--- src/rtl/sevga_pkg.sv ---
// Shared types and defaults for the VRAM write path: frame-buffer geometry,
// write-FSM state enum and the buffered CPU write entry.
package sevga_pkg;

  localparam logic [23:0] FbBaseDefault  = 24'h3FA700;
  localparam int unsigned FbBytesDefault = 21888;

  typedef enum logic [1:0] {
    StIdle,
    StSetup,
    StStrobe
  } wrState_e;

  typedef struct packed {
    logic [14:0] offset;
    logic [15:0] data;
    logic        ube;
    logic        lbe;
  } wrEntry_t;

endpackage

--- src/rtl/wrfifo.sv ---
// Synchronous show-ahead FIFO for buffered CPU write entries.
// Depth must be a power of two, at least 2.
module wrfifo
  import sevga_pkg::*;
#(
  parameter int unsigned Depth = 4
) (
  input  logic     pixClock,
  input  logic     reset,
  input  logic     wrEn,
  input  wrEntry_t wrData,
  input  logic     rdEn,
  output wrEntry_t rdData,
  output logic     full,
  output logic     empty
);

  localparam int unsigned PtrW = $clog2(Depth);

  wrEntry_t        mem [Depth];
  logic [PtrW:0]   wrPtr;
  logic [PtrW:0]   rdPtr;
  logic            doWr;
  logic            doRd;

  // Extra pointer bit distinguishes full from empty when the indices match.
  assign empty  = (wrPtr == rdPtr);
  assign full   = (wrPtr[PtrW] != rdPtr[PtrW]) && (wrPtr[PtrW-1:0] == rdPtr[PtrW-1:0]);
  assign doWr   = wrEn && !full;
  assign doRd   = rdEn && !empty;
  assign rdData = mem[rdPtr[PtrW-1:0]];

  always_ff @(posedge pixClock) begin
    if (reset) begin
      wrPtr <= '0;
      rdPtr <= '0;
    end else begin
      if (doWr) wrPtr <= wrPtr + (PtrW+1)'(1);
      if (doRd) rdPtr <= rdPtr + (PtrW+1)'(1);
    end
  end

  always_ff @(posedge pixClock) begin
    if (doWr) mem[wrPtr[PtrW-1:0]] <= wrData;
  end

endmodule

--- src/rtl/vram_writer.sv ---
// Captures 68000 writes into the frame buffer and replays them as byte writes
// to VRAM outside the display read slot. Optional sticky overflow flag: VRAM_WRITER_OVF_EN.
module vram_writer
  import sevga_pkg::*;
#(
  parameter logic [23:0] FB_BASE    = FbBaseDefault,
  parameter int unsigned FB_BYTES   = FbBytesDefault,
  parameter int unsigned FIFO_DEPTH = 4
) (
  input  logic        pixClock,
  input  logic        reset,
  input  logic [9:0]  hCount,
  input  logic [22:0] cpuAddr,
  input  logic [15:0] cpuData,
  input  logic        nAS,
  input  logic        nUDS,
  input  logic        nLDS,
  input  logic        cpuRnW,
  output logic [14:0] vramAddr,
  output logic [7:0]  vramDataOut,
  output logic        vramDataOE,
  output logic        nvramWE,
  output logic        vramBusReq,
  output logic        fifoOverflow
);

  localparam logic [24:0] FbEnd = 25'(FB_BASE) + 25'(FB_BYTES);

  logic [1:0] asSync, udsSync, ldsSync, rnwSync;
  logic       prevBothQ;
  logic       bothLow, capture, inRange, accept;
  logic [23:0] byteAddr, offDiff;
  wrEntry_t   pushEntry, head;
  logic       fifoFull, fifoEmpty, pop;
  wrState_e   stateQ, stateD;
  logic       upperDoneQ, upperDoneD;
  logic       slotOk, curUpper;
  logic [14:0] curAddr;
  logic [7:0]  curData;

  always_ff @(posedge pixClock) begin
    if (reset) begin
      asSync    <= 2'b11;
      udsSync   <= 2'b11;
      ldsSync   <= 2'b11;
      rnwSync   <= 2'b11;
      prevBothQ <= 1'b1;
    end else begin
      asSync    <= {asSync[0], nAS};
      udsSync   <= {udsSync[0], nUDS};
      ldsSync   <= {ldsSync[0], nLDS};
      rnwSync   <= {rnwSync[0], cpuRnW};
      prevBothQ <= udsSync[1] & ldsSync[1];
    end
  end

  assign bothLow  = ~(udsSync[1] & ldsSync[1]);
  assign capture  = prevBothQ && bothLow && !asSync[1] && !rnwSync[1];
  assign byteAddr = {cpuAddr, 1'b0};
  assign offDiff  = byteAddr - FB_BASE;
  assign inRange  = (byteAddr >= FB_BASE) && ({1'b0, byteAddr} < FbEnd);
  assign accept   = capture && inRange;

  assign pushEntry = '{offset: offDiff[14:0], data: cpuData,
                       ube: ~udsSync[1], lbe: ~ldsSync[1]};

  wrfifo #(
    .Depth (FIFO_DEPTH)
  ) u_wrfifo (
    .pixClock (pixClock),
    .reset    (reset),
    .wrEn     (accept),
    .wrData   (pushEntry),
    .rdEn     (pop),
    .rdData   (head),
    .full     (fifoFull),
    .empty    (fifoEmpty)
  );

  // hCount[2:0] = 5..7 belongs to the display read slot.
  assign slotOk   = (hCount[2:0] <= 3'd4);
  assign curUpper = head.ube && !upperDoneQ;
  assign curAddr  = curUpper ? head.offset : head.offset + 15'd1;
  assign curData  = curUpper ? head.data[15:8] : head.data[7:0];

  always_ff @(posedge pixClock) begin
    if (reset) begin
      stateQ     <= StIdle;
      upperDoneQ <= 1'b0;
    end else begin
      stateQ     <= stateD;
      upperDoneQ <= upperDoneD;
    end
  end

  always_comb begin
    stateD      = stateQ;
    upperDoneD  = upperDoneQ;
    pop         = 1'b0;
    vramAddr    = '0;
    vramDataOut = '0;
    vramDataOE  = 1'b0;
    vramBusReq  = 1'b0;
    nvramWE     = 1'b1;
    unique case (stateQ)
      StIdle: begin
        if (!fifoEmpty && slotOk) stateD = StSetup;
      end
      StSetup: begin
        vramBusReq  = 1'b1;
        vramDataOE  = 1'b1;
        vramAddr    = curAddr;
        vramDataOut = curData;
        stateD      = StStrobe;
      end
      StStrobe: begin
        vramBusReq  = 1'b1;
        vramDataOE  = 1'b1;
        vramAddr    = curAddr;
        vramDataOut = curData;
        nvramWE     = 1'b0;
        if (curUpper && head.lbe) begin
          upperDoneD = 1'b1;
          stateD     = slotOk ? StSetup : StIdle;
        end else begin
          pop        = 1'b1;
          upperDoneD = 1'b0;
          stateD     = StIdle;
        end
      end
      default: stateD = StIdle;
    endcase
  end

`ifdef VRAM_WRITER_OVF_EN
  logic ovfQ;
  always_ff @(posedge pixClock) begin
    if (reset) ovfQ <= 1'b0;
    else if (accept && fifoFull) ovfQ <= 1'b1;
  end
  assign fifoOverflow = ovfQ;
`else
  logic unusedFull;
  assign unusedFull   = fifoFull;
  assign fifoOverflow = 1'b0;
`endif

  logic unusedBits;
  assign unusedBits = ^{hCount[9:3], offDiff[23:15]};

endmodule

--- config.mk ---
export PLATFORM = ihp-sg13g2
export DESIGN_NAME = vram_writer
export DESIGN_NICKNAME = d
export VERILOG_FILES = /design/src/rtl/sevga_pkg.sv /design/src/rtl/wrfifo.sv /design/src/rtl/vram_writer.sv
export SDC_FILE = /design/constraint.sdc
export NUM_CORES = 1
export LEC_CHECK = 0
export BUFFER_PORTS_ARGS = -buffer_cell sg13g2_buf_4
export CAP_MARGIN = 10
export CORE_ASPECT_RATIO = 2
export CORE_MARGIN = 20
export CORE_UTILIZATION = 30
export CTS_CLUSTER_SIZE = 6
export DETAILED_ROUTE_END_ITERATION = 6
export MAX_ROUTING_LAYER = Metal4
export PLACE_DENSITY = 0.5
export SETUP_SLACK_MARGIN = 0.3
export SLEW_MARGIN = 20
export SYNTH_ARGS = -nofsm -noshare
export SYNTH_HDL_FRONTEND = slang
export SYNTH_SLANG_ARGS = --single-unit
export TNS_END_PERCENT = 5
--- constraint.sdc ---
create_clock -name pixClock -period 2.2 [get_ports pixClock]
set_input_delay 0.44 -clock pixClock [delete_from_list [all_inputs] [get_ports pixClock]]
set_output_delay 0.44 -clock pixClock [all_outputs]
set_load 0.01 [all_outputs]
Word-level counts from Yosys, hierarchy flattened
Memory sizes are Yosys's and may differ from the RTL's. A register that Yosys moved wholly into a read port is not among the register bits.
Cells that the tools add are included.
{"block": "word_totals", "memories": 1, "register_bits": 18, "out_inout_bits": 27, "elab_cells": 62, "latch_bits": 0, "input_bits": 55, "rom_bits": 0, "ram_bits": 132}
{"memory": "u_wrfifo.mem", "depth": 4, "word_bits": 33, "read_ports": 1, "rd_clocked_by_memory_dff": 1, "wr": 1, "line_no": "wrfifo.sv:20", "rtl": "wrEntry_t mem [Depth];"}
{"block": "classes", "muxes": 17, "n_lt_le_gt_ge": 3, "bitwise_logic": 4, "reduce_logical": 18, "shifts": 0, "mul": 0, "div_mod_pow": 0, "n_eq_ne": 6, "n_addsub": 4}
{"cell": "2-to-1 mux 15 bit", "n": 2}
{"cell": ">= comparator 24 x 22 -> 1 bit, second input constant", "n": 1}
{"cell": "less-than comparator 24 x 22 -> 1 bit, second input constant", "n": 1}
{"cell": "2-to-1 mux 8 bit", "n": 2}
{"cell": "adder 15 x 1 -> 15 bit, second input constant", "n": 1}
{"cell": "subtractor 15 x 14 -> 15 bit, second input constant", "n": 1}
{"cell": "logical AND 1 bit", "n": 11}
{"cell": "2-to-1 mux 1 bit", "n": 9}
{"cell": "adder 3 x 1 -> 3 bit, second input constant", "n": 2}
{"cell": "2-to-1 mux 2 bit", "n": 3}
{"cell": "case mux 2 bit (3 select lines)", "n": 1}
{"cell": "zero test 1 bit", "n": 5}
{"cell": "== test 3 bit", "n": 1}
{"cell": "<= comparator 3 bit, second input constant", "n": 1}
{"cell": "NOT 1 bit", "n": 3}
{"cell": "== test 2 x 1 -> 1 bit, second input constant", "n": 1}
{"cell": "== test 2 bit", "n": 1}
{"cell": "== test 2 bit, second input constant", "n": 1}
{"cell": "zero test 2 bit", "n": 1}
{"cell": "!= test 2 bit, second input constant", "n": 1}
{"cell": "OR reduction 2 bit", "n": 1}
{"cell": "AND 1 bit", "n": 1}
{"cell": "!= test 1 bit", "n": 1}

Longest topological paths before layout
Gate-level depths: netlist of run 1.
{"block": "depth", "word_depth": 9, "ltp_mapped": 9, "depth_no_buf": 5}

Hierarchy
From an unflattened synthesis of run 1, not the netlist that was laid out.
{"block": "hier_totals", "hier_cells": 524, "hier_area_um2": 13324.9}
{"module": "wrfifo", "cells_each": 365, "instances": 1, "area_per_inst_um2": 11361.8}
{"module": "vram_writer", "cells_each": 159, "instances": 1, "area_per_inst_um2": 1963.1}

Least setup slack after synthesis of run 1
No wires, ideal clock.
{"block": "synth_path", "path_type": "input to register", "from": "in cpuAddr[18]", "to": "mem u_wrfifo.mem[0][28] (netlist bit)", "stages": 7, "slack_ns": 0.529, "t_arrival_ns": 1.548, "t_required_ns": 2.077, "setup_ns": 0.123, "cell_sequence": "nor2b_2 > and4_2 > nand4_1 > buf_4 > nor4_2 > buf_8 > mux2_2"}
{"block": "synth_via", "elab_chain_cells": 6, "elab_cells_between_ends": 7, "classes_between": "order compare (2); mux (2); reduce/logical (3)"}
{"item": "from (decl)", "line_no": "vram_writer.sv:13", "rtl": "input logic [22:0] cpuAddr,"}
{"item": ">= comparator 24 x 22 -> 1 bit or less-than comparator 24 x 22 -> 1 bit (tied branches)", "line_no": "vram_writer.sv:61", "rtl": "assign inRange = (byteAddr >= FB_BASE) && ({1'b0, byteAddr} < FbEnd);"}
{"item": "logical AND 1 bit (*)", "line_no": "vram_writer.sv:61"}
{"item": "logical AND 1 bit (*)", "line_no": "vram_writer.sv:62", "rtl": "assign accept = capture && inRange;"}
{"item": "logical AND 1 bit (*)", "line_no": "wrfifo.sv:29", "rtl": "assign doWr = wrEn && !full;"}
{"item": "2-to-1 mux 1 bit (*)", "line_no": "wrfifo.sv:44", "rtl": "if (doWr) mem[wrPtr[PtrW-1:0]] <= wrData;"}
{"item": "2-to-1 mux 1 bit (not written as such) (*)", "line_no": "wrfifo.sv:44"}
{"item": "to (decl)", "line_no": "wrfifo.sv:20"}
Every way passes the cells marked *; elsewhere a longest branch is shown, timed or not.

==> impl_table.tex, run 1 <==
\begin{tabular}{lr}
\hline
Metric & Value \\
\hline
\multicolumn{2}{l}{\textbf{Global routing}} \\
\quad Vias in the first global route & 5150 \\
\quad Total global-route track usage & 7.44\% \\
\quad Antenna violations before repair & 0 \\
\quad Largest net degree at the start of global routing & 17 \\
\quad Global route total overflow & 0 \\
\quad First-pass GRT wire length & 36.7 mm \\
\multicolumn{2}{l}{\textbf{STA}} \\
\quad Final critical delay including setup and external delays & 1.96 ns \\
\quad Number of failing hold endpoints at the final stage & 0 \\
\quad Pins Over Slew Limit & 0 \\
\quad Unrepaired setup endpoints after global routing & yes \\
\quad Period utilization & 89.1\% \\
\quad Worst-Margin Slew & 0.472 ns \\
\quad Worst slew slack as a fraction of its limit & 81.2\% \\
\quad Top achievable clock speed & 0.510 GHz \\
\quad Post-Route Skew & 0.00701 ns \\
\quad Post-route setup TNS & 0 ns \\
\quad Endpoints failing setup & 0 \\
\quad Pins over their fanout limit & 1 \\
\quad Tightest hold margin & 0.280 ns \\
\multicolumn{2}{l}{\textbf{Route}} \\
\quad Post-detailed-route count of antenna-violating nets & 0 \\
\quad Total Wirelength & between 20 and 25 mm \\
\quad First-pass detailed-route iteration total & 4 \\
\quad DRC violations left & 0 \\
\quad Vias & 4551 \\
\quad Routed len/inst & 28.9 um \\
\quad DRT iter0 DRCs & 129 \\
\quad Average vias per placed instance & 5.47 \\
\multicolumn{2}{l}{\textbf{Cells and area}} \\
\quad Area overhead of the layout relative to synthesis & 36.2\% \\
\quad Fraction of layout instances using a drive strength above 1 & around a quarter \\
\quad Commonest non-fill, non-tap cells in the layout & 148 x sg13g2\_tiehi, 146 x sg13g2\_dfrbpq\_1, 79 x sg13g2\_mux2\_1 \\
\quad Non-Filler Cell Area, Final & 17300 um\^{}2 \\
\quad Final net count & 877 \\
\quad Core utilization of the finished layout & 41.5\% \\
\quad Count of inserted antenna diode cells & 0 \\
\quad Most common cell after layout, fill and taps aside & sg13g2\_tiehi \\
\multicolumn{2}{l}{\textbf{Clock network}} \\
\quad Source-to-sink clock delay at the later pin of the worst-skew pair & 0.29 ns \\
\quad Clock tree from TritonCTS & done \\
\quad Hold bufs inserted after CTS & 0 \\
\quad Inserted Clock Buffers & 49 \\
\quad Clock sink total & between 100 and 150 \\
\quad Register clock-pin slew on the reported worst setup and hold paths & 0.02 ns \\
\quad Maximum level of the CTS H-tree & 5 \\
\quad Clock root buffer & sg13g2\_buf\_16 \\
\quad Clock tree buffer depth & 3 \\
\multicolumn{2}{l}{\textbf{Logic synthesis}} \\
\quad Summed instance area of the synthesized netlist & 12700 um\^{}2 \\
\quad Post-Syn Instances & approximately 530 \\
\quad Post-synth cell types & 35 \\
\quad Leading area contributor after synthesis & sg13g2\_dfrbpq\_1 \\
\quad Synthesis warning total & 1 \\
\quad Fraction of synthesized area in multiplexers & 24.5\% \\
\quad Largest cells by area after synthesis & sg13g2\_dfrbpq\_1 57\%, sg13g2\_mux2\_1 11\%, sg13g2\_mux2\_2 8.8\%, sg13g2\_mux4\_1 4.5\%, sg13g2\_a221oi\_1 1.8\% \\
\quad Synthesized-area fraction occupied by and/or/nand/nor cells & 10.4\% \\
\quad Synth Area per Inst & 24.2 um\^{}2 \\
\quad Total of flip-flops plus latches after synthesis & around 150 \\
\quad Top-area cell type share of the netlist area & 57.0\% \\
\quad Register area share after synthesis & 57.0\% \\
\quad Main combinational cell family by area after synthesis & multiplexers \\
\quad Xor/xnor share of the synthesized area & 1.03\% \\
\quad Compound-gate portion of the synthesized area & 2.58\% \\
\multicolumn{2}{l}{\textbf{Placement}} \\
\quad Final weighted congestion in routability-driven placement & 0.631 \\
\quad Placement-stage cell area & 14700 um\^{}2 \\
\quad \# port buffers & between 70 and 80 \\
\quad Post-detail-place hpwl & 18.0 mm \\
\multicolumn{2}{l}{\textbf{Power and ir drop}} \\
\quad Largest voltage drop on the vdd net & 6160 uV \\
\quad Total power consumption of the routed design & about 8000 uW \\
\quad Static leakage power & 1.66 uW \\
\quad Areal power density over the cells & roughly 470 nW/um\^{}2 \\
\multicolumn{2}{l}{\textbf{Critical path}} \\
\quad Critical path required time & 2.37 ns \\
\quad Data arrival time of the critical path & 2.13 ns \\
\quad Type of origin of the critical path & flop \\
\quad Capturing element type of the critical path & flop \\
\quad Worst-path maximum fanout & 6 \\
\quad Start-to-end type of the worst setup path & flop to flop \\
\multicolumn{2}{l}{\textbf{Worst hold path}} \\
\quad Path category of the worst min-delay check & flop to flop \\
\multicolumn{2}{l}{\textbf{Floorplan}} \\
\quad Effective utilization at floorplan & 30.5\% \\
\quad Overall die height & 331 um \\
\quad Area of the die & 61500 um\^{}2 \\
\quad Row cnt & 76 \\
\quad Core region area & 41800 um\^{}2 \\
\quad Die boundary width & 186 um \\
\quad Tap cells & 0 \\
\quad Io pins & 82 \\
\multicolumn{2}{l}{\textbf{Status}} \\
\quad Result of the run & complete, but fails checks \\
\quad Violations in the final reports & max-fanout violations \\
\multicolumn{2}{l}{\textbf{Job}} \\
\quad Count of maximum capacitance violations & 0 \\
\hline
\end{tabular}
-- path summary, 6_finish.rpt --
| kind | startpoint | to | slack [ns] | cells past startpoint |
|---|---|---|---|---|
| max | flop | flop | 0.24 | 20 |
| min | ldsSync[0]$_SDFF_PP1_ | ldsSync[1]$_SDFF_PP1_ | 0.28 | 1 |
| max reg2reg | flop | flop | 0.24 | 20 |
| min reg2reg | ldsSync[0]$_SDFF_PP1_ | ldsSync[1]$_SDFF_PP1_ | 0.28 | 1 |
-- per-stage QoR --
stage                     instances  setup WS (ns)
after floorplan                 674          0.529
after global placement          750          0.190
after detailed placement        750          0.122
after CTS                       830          0.254
after global routing            832         0.0796
final                           832          0.239
-- final cells by class --
class | instances | area [um^2]
inverters | 10 | 54.4
tie cells | 149 | 1080
multi-input cells | 326 | 4930
fillers | 2486 | 24400
flip-flops and latches | 148 | 7250
clock inverters | 12 | 65.3
clock buffers | 49 | 2220
repair buffers | 138 | 1730
-- routing by layer --
metal | up-vias | part of all wire, % | routed length, um | global-route usage (%)
Metal1 | 2470 | - | - | -
Metal2 | 2043 | 58 | 14000 | 14.1
Metal3 | 38 | 41 | 9760 | 7.97
Metal4 | 0 | 0.92 | 222 | 0.0779
Metal5 | - | 0 | 0 | -
-- power breakdown --
group	internal, uW	total, uW	switching (uW)
sequential	3640	3640	1.56
combinational	50.3	123	72.2
clock	3240	4360	1120
total	6930	8120	1190
-- kinds of logic after synthesis --
| family | count (synthesis) |
|---|---|
| AND/OR/NAND/NOR | 141 |
| other | 2 |
| buffers and inverters | 51 |
| AO/OA/AOI/OAI | 26 |
| XOR/XNOR | 9 |
| multiplexers | 150 |
| flip-flops | 148 |
-- worst max-delay path: stages (launching register included) --
cell             delay, ns
sg13g2_dfrbpq_2       0.20
sg13g2_mux2_1         0.17
sg13g2_a22oi_1        0.11
sg13g2_buf_1          0.09
sg13g2_buf_1          0.06
sg13g2_buf_1          0.06
sg13g2_buf_1          0.06
sg13g2_buf_1          0.07
sg13g2_buf_1          0.06
sg13g2_buf_1          0.06
sg13g2_buf_1          0.06
sg13g2_buf_1          0.06
sg13g2_buf_1          0.06
sg13g2_buf_1          0.06
sg13g2_buf_1          0.06
sg13g2_buf_1          0.07
sg13g2_buf_1          0.07
sg13g2_buf_2          0.08
sg13g2_nor2b_2        0.07
sg13g2_nor3_2         0.12
sg13g2_mux2_1         0.18
-- what timing repair did --
action	4_1_cts	5_1_grt
setup buffers	19	2
resized for setup	21	3
pin swaps	8	3
cloned	0	0
setup endpoints to repair	23	21
endpoints found under the hold margin	0	0
-- cells in the mapped netlist --
| cell type | instances |
|---|---|
| sg13g2_mux4_1 | 15 |
| sg13g2_nand4_1 | 3 |
| sg13g2_buf_1 | 21 |
| sg13g2_a21o_1 | 1 |
| sg13g2_and4_2 | 2 |
| sg13g2_a21oi_1 | 4 |
| sg13g2_nand3_1 | 18 |
| sg13g2_buf_8 | 9 |
| sg13g2_a22oi_1 | 1 |
| sg13g2_buf_4 | 7 |
| sg13g2_a221oi_1 | 16 |
| sg13g2_nor3_1 | 8 |
| sg13g2_tiehi | 1 |
| sg13g2_mux2_2 | 56 |
| sg13g2_buf_2 | 4 |
| sg13g2_or4_2 | 1 |
| sg13g2_nor2b_1 | 8 |
| sg13g2_nor2b_2 | 1 |
| sg13g2_o21ai_1 | 4 |
| sg13g2_xnor2_1 | 3 |
| sg13g2_nor4_1 | 2 |
| sg13g2_and2_1 | 18 |
| sg13g2_nor2_1 | 16 |
| sg13g2_xor2_1 | 6 |
| sg13g2_mux2_1 | 79 |
| sg13g2_or2_1 | 10 |
| sg13g2_or3_2 | 1 |
| sg13g2_tielo | 1 |
| sg13g2_and4_1 | 8 |
| sg13g2_or3_1 | 2 |
| sg13g2_nand2b_1 | 19 |
| sg13g2_nor4_2 | 2 |
| sg13g2_inv_1 | 10 |
| sg13g2_nand2_1 | 22 |
| sg13g2_dfrbpq_1 | 148 |
-- sequential cells by signal (all words and copies together), names as in the netlist, named ones only --
signal / count
asSync: 2
ldsSync: 2
prevBothQ: 1
rnwSync: 2
stateQ: 2
u_wrfifo.mem: 128
u_wrfifo.rdPtr: 3
u_wrfifo.wrPtr: 3
udsSync: 2
upperDoneQ: 1
Power figures use the tool's default switching activity.
==> run 2, diff against run 1 <==
Settings changed: BUFFER_PORTS_ARGS -buffer_cell sg13g2_buf_4 to default, CORE_ASPECT_RATIO 2 to default, DONT_BUFFER_PORTS from default to 1, PLACE_DENSITY 0.5 to 0.48.
==> run 2 against run 1 <==
- register-to-register slack improved by 0.28 ns
- sequential power barely moved
- the flow still finishes with violations (max-fanout violations)
- non-clock buffer count fell by 88
==> impl_table.tex, run 2 (synthesis results as in run 1) <==
\begin{tabular}{lr}
\hline
Metric & Value \\
\hline
\multicolumn{2}{l}{\textbf{Floorplan}} \\
\quad Effective utilization at floorplan & 30.9\% (+0.46 points) \\
\quad Io pins & 82 (unchanged) \\
\quad Die boundary width & 246 um (+32\%) \\
\quad Tap cells & 0 (unchanged) \\
\quad Area of the die & 60500 um\^{}2 (-1.6\%) \\
\quad Core region area & 41200 um\^{}2 (-1.5\%) \\
\quad Row cnt & 53 (-30\%) \\
\quad Overall die height & 246 um (-26\%) \\
\multicolumn{2}{l}{\textbf{Cells and area}} \\
\quad Count of inserted antenna diode cells & 0 (unchanged) \\
\quad Area overhead of the layout relative to synthesis & 20.8\% \\
\quad Final instance count without filler cells & 744 (-11\%) \\
\quad Fraction of layout instances using a drive strength above 1 & 19.5\% (-6.7 points) \\
\quad Most common cell after layout, fill and taps aside & sg13g2\_tiehi \\
\quad Final net count & 789 (-10\%) \\
\quad Filler cell count in the final layout & 2515 (+1.2\%) \\
\quad Flip-flop count of the largest register after layout & 128 (unchanged) \\
\quad Commonest non-fill, non-tap cells in the layout & 148 x sg13g2\_tiehi, 146 x sg13g2\_dfrbpq\_1, 79 x sg13g2\_mux2\_1 \\
\multicolumn{2}{l}{\textbf{Status}} \\
\quad Violations in the final reports & max-fanout violations \\
\quad Result of the run & complete, but fails checks \\
\multicolumn{2}{l}{\textbf{Route}} \\
\quad Post-detailed-route count of antenna-violating nets & 0 (unchanged) \\
\quad Routed len/inst & 31.5 um (+9.2\%) \\
\quad Total Wirelength & 23.4 mm (-2.4\%) \\
\quad First-pass detailed-route iteration total & 4 (unchanged) \\
\quad DRT iter0 DRCs & 107 (-17\%) \\
\quad Average vias per placed instance & 5.66 (+3.5\%) \\
\quad DRC violations left & 0 (unchanged) \\
\quad Vias & 4211 (-7.5\%) \\
\multicolumn{2}{l}{\textbf{Critical path}} \\
\quad Data arrival time of the critical path & 1.57 ns (-0.56 ns) \\
\quad Sequence of cells on the critical path & mux2\_1, a22oi\_1, buf\_2, buf\_2, a221oi\_1, nor2\_1, and4\_2 \\
\quad Count of buffering cells on the critical path with inverters included & 2 (-13) \\
\quad Crit-path slowest cell & sg13g2\_and4\_2 \\
\quad Start-to-end type of the worst setup path & flop to primary output \\
\quad R2r startpoint & u\_wrfifo.wrPtr[0]\$\_SDFFE\_PP0P\_ \\
\quad Cell family with most CP delay & simple AND/OR/NAND/NOR gates \\
\quad Slowest Stage Delay on Critical Path & 0.23 ns (+0.03 ns) \\
\quad Capturing element type of the critical path & primary output \\
\quad Type of origin of the critical path & flop \\
\quad Dominant cell type by count on the critical path & sg13g2\_buf\_2 \\
\quad Worst-path maximum fanout & 8 (+2) \\
\quad Critical path required time & 1.76 ns (-0.61 ns) \\
\multicolumn{2}{l}{\textbf{STA}} \\
\quad Post-route setup TNS & 0 ns (unchanged) \\
\quad Endpoints failing setup & 0 (unchanged) \\
\quad Worst-Margin Slew & 0.335 ns (-0.136 ns) \\
\quad Final critical delay including setup and external delays & 2.01 ns (+0.0453 ns) \\
\quad Unrepaired setup endpoints after global routing & yes \\
\quad Post-Route Skew & 0.0167 ns (+0.00967 ns) \\
\quad Pins over their fanout limit & 1 (unchanged) \\
\quad Top achievable clock speed & 0.499 GHz (-2.3\%) \\
\quad Pins Over Slew Limit & 0 (unchanged) \\
\quad Worst slew slack as a fraction of its limit & 86.6\% (+5.4 points) \\
\quad Tightest hold margin & 0.129 ns (-0.150 ns) \\
\quad Number of failing hold endpoints at the final stage & 0 (unchanged) \\
\quad Period utilization & 91.2\% (+2.1 points) \\
\multicolumn{2}{l}{\textbf{Worst hold path}} \\
\quad Path category of the worst min-delay check & input pin to flop \\
\quad Origin of the worst min-delay path & reset \\
\multicolumn{2}{l}{\textbf{Global routing}} \\
\quad Largest net degree at the start of global routing & 24 (+7) \\
\quad Total global-route track usage & 7.27\% (-0.17 points) \\
\quad First-pass GRT wire length & 35.7 mm (-2.7\%) \\
\quad Global route total overflow & 0 (unchanged) \\
\quad Vias in the first global route & 4835 (-6.1\%) \\
\quad Antenna violations before repair & 0 (unchanged) \\
\multicolumn{2}{l}{\textbf{Clock network}} \\
\quad Clock root buffer & sg13g2\_buf\_8 \\
\quad Inserted Clock Buffers & 49 (unchanged) \\
\quad Clock tree from TritonCTS & done \\
\quad Clock sink total & 148 (unchanged) \\
\quad Maximum level of the CTS H-tree & 5 (unchanged) \\
\quad Clock tree buffer depth & 3 (unchanged) \\
\quad Source-to-sink clock delay at the later pin of the worst-skew pair & 0.38 ns (+0.09 ns) \\
\quad Register clock-pin slew on the reported worst setup and hold paths & 0.03 ns (about the same) \\
\quad Hold bufs inserted after CTS & 0 (unchanged) \\
\multicolumn{2}{l}{\textbf{Placement}} \\
\quad Post-detail-place hpwl & 17.2 mm (-4.5\%) \\
\quad Final weighted congestion in routability-driven placement & 0.655 (+3.9\%) \\
\quad Number of cells in the design after placement & 676 (-9.9\%) \\
\quad \# port buffers & 0 (-100\%) \\
\multicolumn{2}{l}{\textbf{Job}} \\
\quad Count of maximum capacitance violations & 0 (unchanged) \\
\multicolumn{2}{l}{\textbf{Power and ir drop}} \\
\quad Areal power density over the cells & 444 nW/um\^{}2 (-5.4\%) \\
\quad Static leakage power & 1.71 uW (+2.8\%) \\
\quad Largest voltage drop on the vdd net & 4260 uV (-31\%) \\
\hline
\end{tabular}
## run 2: cell types whose count changed in the layout (fill, tap and decap cells not counted), moves of 2 or more
cell | before | now
sg13g2_and4_1 | 8 | 4
sg13g2_nor3_2 | 2 | 0
sg13g2_buf_1 | 37 | 24
sg13g2_buf_4 | 75 | 2
sg13g2_buf_16 | 50 | 16
sg13g2_buf_8 | 7 | 38
sg13g2_nor3_1 | 6 | 8
sg13g2_and4_2 | 2 | 6
## run 2: report_power, final
group / switching [uW] / internal, uW / total (uW)
combinational: 45.0 / 10.5 / 55.5
sequential: 1.35 / 3640 / 3640
clock: 952 / 2170 / 3120
total: 998 / 5820 / 6820
## run 2: layer usage
layer	share of wire, %	vias to the layer above	global-route usage (%)	wire length, um
Metal4	0.77	0	0	181
Metal5	0	-	-	0
Metal3	47	35	8.92	11000
Metal2	53	1893	12.4	12300
Metal1	-	2283	-	-
## run 2: through the flow
| step | utilization [%] | power (uW) | instance area (um^2) | worst slack (ns) |
|---|---|---|---|---|
| finish | 37.3 | 6820 | 15400 | 0.194 |
| global route | 37.3 | 7000 | 15400 | 0.110 |
| CTS | 37.3 | 6860 | 15300 | 0.188 |
| detailed placement | 33.2 | 3720 | 13700 | 0.249 |
| global placement | 33.2 | 3720 | 13700 | 0.234 |
| floorplan | - | 3720 | 13800 | 0.529 |
## run 2: final cells by class
| type | count | area, um^2 | share of cell area [%] |
|---|---|---|---|
| clock buffers | 49 | 1500 | 9.79 |
| flip-flops and latches | 148 | 7250 | 47.2 |
| multi-input cells | 326 | 4920 | 32.0 |
| tie cells | 149 | 1080 | 7.03 |
| clock inverters | 12 | 65.3 | 0.425 |
| inverters | 10 | 54.4 | 0.354 |
| repair buffers | 50 | 494 | 3.21 |
## run 2: path summary, 6_finish.rpt
| kind | endpoint | cells past startpoint | slack, ns |
|---|---|---|---|
| max | vramDataOut[7] | 7 | 0.19 |
| min | flop | 1 | 0.13 |
| max reg2reg | u_wrfifo.mem[3][23]$_DFFE_PP_ | 7 | 0.52 |
| min reg2reg | ldsSync[1]$_SDFF_PP1_ | 1 | 0.28 |
## run 2: what timing repair did
action | 4_1_cts | 5_1_grt
setup buffers | 5 | 2
setup endpoints to repair | 25 | 16
pin swaps | 5 | 3
resized for setup | 17 | 5
## run 2: worst reg2reg max path, stage delays in order, from the launching register on
cell	delay [ns]
sg13g2_dfrbpq_1	0.25
sg13g2_xor2_1	0.16
sg13g2_nor2_1	0.06
sg13g2_a21o_1	0.20
sg13g2_nor4_1	0.29
sg13g2_buf_2	0.21
sg13g2_buf_2	0.20
sg13g2_mux2_1	0.20
==> run 3, diff against run 2 <==
Settings changed: ABC_AREA from default to 1, CAP_MARGIN 10 to 20.
==> run 3 against run 2 <==
- global-route usage increased by 0.78 points
- clock power increased by 1%
- clock skew decreased by 0.0076 ns
- area after synthesis increased by 5.6%
- utilization increased by 0.16 points
- largest power group unchanged
- the run still ends with max-fanout violations unresolved
==> impl_table.tex, run 3 <==
\begin{tabular}{lr}
\hline
Metric & Value \\
\hline
\multicolumn{2}{l}{\textbf{Route}} \\
\quad Routed len/inst & 23.5 um (-25\%) \\
\quad DRC violations left & 0 (unchanged) \\
\quad Total Wirelength & 26.8 mm (+14\%) \\
\quad Length of routed Metal3 wiring & 12.8 mm (+17\%) \\
\quad First-pass detailed-route iteration total & 4 (unchanged) \\
\quad DRT iter0 DRCs & 194 (+81\%) \\
\quad Post-detailed-route count of antenna-violating nets & 0 (unchanged) \\
\quad Routed wl Metal4 & 233 um (+29\%) \\
\quad Average vias per placed instance & 5.23 (-7.6\%) \\
\quad Wire length on Metal2 & 13.7 mm (+11\%) \\
\quad Vias & 5949 (+41\%) \\
\multicolumn{2}{l}{\textbf{Global routing}} \\
\quad Antenna violations before repair & 0 (unchanged) \\
\quad Vias in the first global route & 6262 (+30\%) \\
\quad First-pass GRT wire length & 41.7 mm (+17\%) \\
\quad Largest net degree at the start of global routing & 17 (-29\%) \\
\quad Total global-route track usage & 8.05\% (+0.78 points) \\
\quad Global route total overflow & 0 (unchanged) \\
\multicolumn{2}{l}{\textbf{Floorplan}} \\
\quad Row cnt & 55 (+3.8\%) \\
\quad Area of the die & 63400 um\^{}2 (+4.7\%) \\
\quad Io pins & 82 (unchanged) \\
\quad Effective utilization at floorplan & 30.6\% (-0.31 points) \\
\quad Overall die height & 252 um (+2.3\%) \\
\quad Die boundary width & 252 um (+2.3\%) \\
\quad Core region area & 43900 um\^{}2 (+6.7\%) \\
\quad Tap cells & 0 (unchanged) \\
\multicolumn{2}{l}{\textbf{Cells and area}} \\
\quad Area overhead of the layout relative to synthesis & 22.5\% \\
\quad Fraction of layout instances using a drive strength above 1 & 9.23\% (-10 points) \\
\quad Final net count & 1182 (+50\%) \\
\quad Flip-flop count of the largest register after layout & 128 (unchanged) \\
\quad Filler cell count in the final layout & 2875 (+14\%) \\
\quad Count of inserted antenna diode cells & 0 (unchanged) \\
\quad Most common cell after layout, fill and taps aside & sg13g2\_nand2\_1 \\
\quad Combined area of the multi-input logic cells & 5210 um\^{}2 (+5.9\%) \\
\quad Final instance count without filler cells & 1137 (+53\%) \\
\quad FF+latch area & 7250 um\^{}2 (unchanged) \\
\quad Non-Filler Cell Area, Final & 16500 um\^{}2 (+7.2\%) \\
\quad Commonest non-fill, non-tap cells in the layout & 185 x sg13g2\_nand2\_1, 148 x sg13g2\_tiehi, 146 x sg13g2\_dfrbpq\_1 \\
\multicolumn{2}{l}{\textbf{Logic synthesis}} \\
\quad Synthesis warning total & 1 (unchanged) \\
\quad Synth Area per Inst & 15.2 um\^{}2 (-37\%) \\
\quad Top FF cell, synth & sg13g2\_dfrbpq\_1 \\
\quad Top-area cell type share of the netlist area & 53.9\% (-3.0 points) \\
\quad Post-synth cell types & 26 (-26\%) \\
\quad Summed instance area of the synthesized netlist & 13400 um\^{}2 (+5.6\%) \\
\quad Register area share after synthesis & 53.9\% (-3.0 points) \\
\quad Largest cells by area after synthesis & sg13g2\_dfrbpq\_1 54\%, sg13g2\_nand2\_1 10\%, sg13g2\_o21ai\_1 8.4\%, sg13g2\_nand3\_1 7.4\%, sg13g2\_nand2b\_1 4.5\% \\
\quad Post-Syn Instances & 886 (+68\%) \\
\quad Leading area contributor after synthesis & sg13g2\_dfrbpq\_1 \\
\quad Ranking of synthesized cells by instance count & 187 x sg13g2\_nand2\_1, 148 x sg13g2\_dfrbpq\_1, 124 x sg13g2\_o21ai\_1 \\
\quad Most used standard cell by instance count after synthesis & sg13g2\_nand2\_1 \\
\quad Total of flip-flops plus latches after synthesis & 148 (unchanged) \\
\multicolumn{2}{l}{\textbf{Power and ir drop}} \\
\quad Areal power density over the cells & 417 nW/um\^{}2 (-6.0\%) \\
\quad Static leakage power & 1.78 uW (+4.3\%) \\
\quad Largest voltage drop on the vdd net & 5950 uV (+39\%) \\
\multicolumn{2}{l}{\textbf{Worst hold path}} \\
\quad Path category of the worst min-delay check & input pin to flop \\
\multicolumn{2}{l}{\textbf{Job}} \\
\quad Count of maximum capacitance violations & 0 (unchanged) \\
\multicolumn{2}{l}{\textbf{STA}} \\
\quad Pins over their fanout limit & 1 (unchanged) \\
\quad Tightest hold margin & 0.127 ns (-0.00278 ns) \\
\quad Unrepaired setup endpoints after global routing & yes \\
\quad Number of failing hold endpoints at the final stage & 0 (unchanged) \\
\quad Worst-Margin Slew & 0.295 ns (-0.0401 ns) \\
\quad Post-Route Skew & 0.00903 ns (-0.00764 ns) \\
\quad Final critical delay including setup and external delays & 1.96 ns (-0.0458 ns) \\
\quad Top achievable clock speed & 0.510 GHz (+2.3\%) \\
\quad Period utilization & 89.1\% (-2.1 points) \\
\quad Worst slew slack as a fraction of its limit & 88.2\% (+1.6 points) \\
\quad Post-route setup TNS & 0 ns (unchanged) \\
\quad Endpoints failing setup & 0 (unchanged) \\
\quad Pins Over Slew Limit & 0 (unchanged) \\
\multicolumn{2}{l}{\textbf{Critical path}} \\
\quad Type of origin of the critical path & flop \\
\quad Capturing element type of the critical path & primary output \\
\quad Crit-path slowest cell & sg13g2\_dfrbpq\_2 \\
\quad Start-to-end type of the worst setup path & flop to primary output \\
\quad Critical path required time & 1.76 ns (about the same) \\
\quad Data arrival time of the critical path & 1.52 ns (-0.05 ns) \\
\quad Slowest Stage Delay on Critical Path & 0.22 ns (about the same) \\
\quad Sequence of cells on the critical path & buf\_2, nand2\_1, nand3\_1, nand2\_2, nand2\_2, buf\_8, buf\_2, nand2\_1, nand3\_1, nand3\_1, nand2\_1, nor2b\_1, buf\_2 \\
\quad Worst-path maximum fanout & 5 (-3) \\
\multicolumn{2}{l}{\textbf{Status}} \\
\quad Violations in the final reports & max-fanout violations \\
\quad Result of the run & complete, but fails checks \\
\multicolumn{2}{l}{\textbf{Clock network}} \\
\quad Maximum level of the CTS H-tree & 5 (unchanged) \\
\quad Inserted Clock Buffers & 49 (unchanged) \\
\quad Clock root buffer & sg13g2\_buf\_8 \\
\quad Clock sink total & 148 (unchanged) \\
\quad Source-to-sink clock delay at the later pin of the worst-skew pair & 0.37 ns (about the same) \\
\quad Clock tree buffer depth & 3 (unchanged) \\
\quad Clock tree from TritonCTS & done \\
\quad Register clock-pin slew on the reported worst setup and hold paths & 0.03 ns (about the same) \\
\quad Hold bufs inserted after CTS & 0 (unchanged) \\
\multicolumn{2}{l}{\textbf{Placement}} \\
\quad \# port buffers & 0 (unchanged) \\
\quad Number of cells in the design after placement & 1067 (+58\%) \\
\quad Post-detail-place hpwl & 19.7 mm (+14\%) \\
\quad Placement-stage cell area & 14700 um\^{}2 (+7.3\%) \\
\quad Final weighted congestion in routability-driven placement & 0.625 (-4.7\%) \\
\hline
\end{tabular}
## run 3: changes by cell type after synthesis, sizes merged, moves of 17 or more
cell / change
a21oi: +32
and2: -18
buf: +20
inv: +72
mux2: -135
nand2: +171
nand2b: +48
nand3: +91
nand3b: +17
o21ai: +120
## run 3: area by class of cell
type                            count  area share (%)
Inverter                           82            2.80
Clock inverter                     12           0.397
Multi-Input combinational cell    593            31.6
Tie cell                          149            6.57
Sequential cell                   148            44.0
Clock buffer                       49            9.13
Timing Repair Buffer              104            5.45
## run 3: cells by family (layout without fill, tap and decap cells)
| kind of cell | Yosys count | count (layout) | share of synthesized area, % |
|---|---|---|---|
| AND/OR/NAND/NOR | 424 | 424 | 26.5 |
| other | 2 | 149 | 0.108 |
| AO/OA/AOI/OAI | 160 | 160 | 10.9 |
| buffers and inverters | 143 | 247 | 7.58 |
| flip-flops | 148 | 148 | 53.9 |
| XOR/XNOR | 9 | 9 | 0.972 |
## run 3: power breakdown
part | total [uW] | switching, uW | internal, uW
registers | 3640 | 2.17 | 3640
clock network | 3160 | 983 | 2170
logic | 74.3 | 61.6 | 12.6
total | 6870 | 1050 | 5820
## run 3: through the flow
step           total power, uW  util (%)  setup slack (ns)
6_report                  6870      37.5             0.240
3_5_place_dp              3740      33.4             0.240
5_1_grt                   7080      37.5            0.0825
4_1_cts                   6930      37.4             0.183
3_3_place_gp              3740      33.4             0.275
2_1_floorplan             3730         -             0.676
## run 3: critical path, delay by kind of cell, from the launching register on
family | cells | cell delay (ns)
buffers and inverters | 4 | 0.38
DFF | 1 | 0.22
and+or+nand+nor | 9 | 0.56
## run 3: layer usage
metal / global-route usage (%) / part of all wire (%) / vias up
Metal4: 0 / 0.87 / 0
Metal5: - / 0 / -
Metal2: 13.3 / 51 / 2567
Metal3: 10.3 / 48 / 47
Metal1: - / - / 3335
## run 3: timing repair
action	in CTS	in global routing
resized for setup	29	12
endpoints found under the setup margin	18	31
pin swaps	1	4
setup buffers	7	2
## run 3: final timing paths
kind / start / end / slack (ns) / cells past startpoint
max: flop / vramDataOut[3] / 0.24 / 13
min: reset / u_wrfifo.wrPtr[1]$_SDFFE_PP0P_ / 0.13 / 1
max reg2reg: udsSync[1]$_SDFF_PP1_ / u_wrfifo.mem[3][16]$_DFFE_PP_ / 0.52 / 9
min reg2reg: asSync[0]$_SDFF_PP1_ / asSync[1]$_SDFF_PP1_ / 0.26 / 1
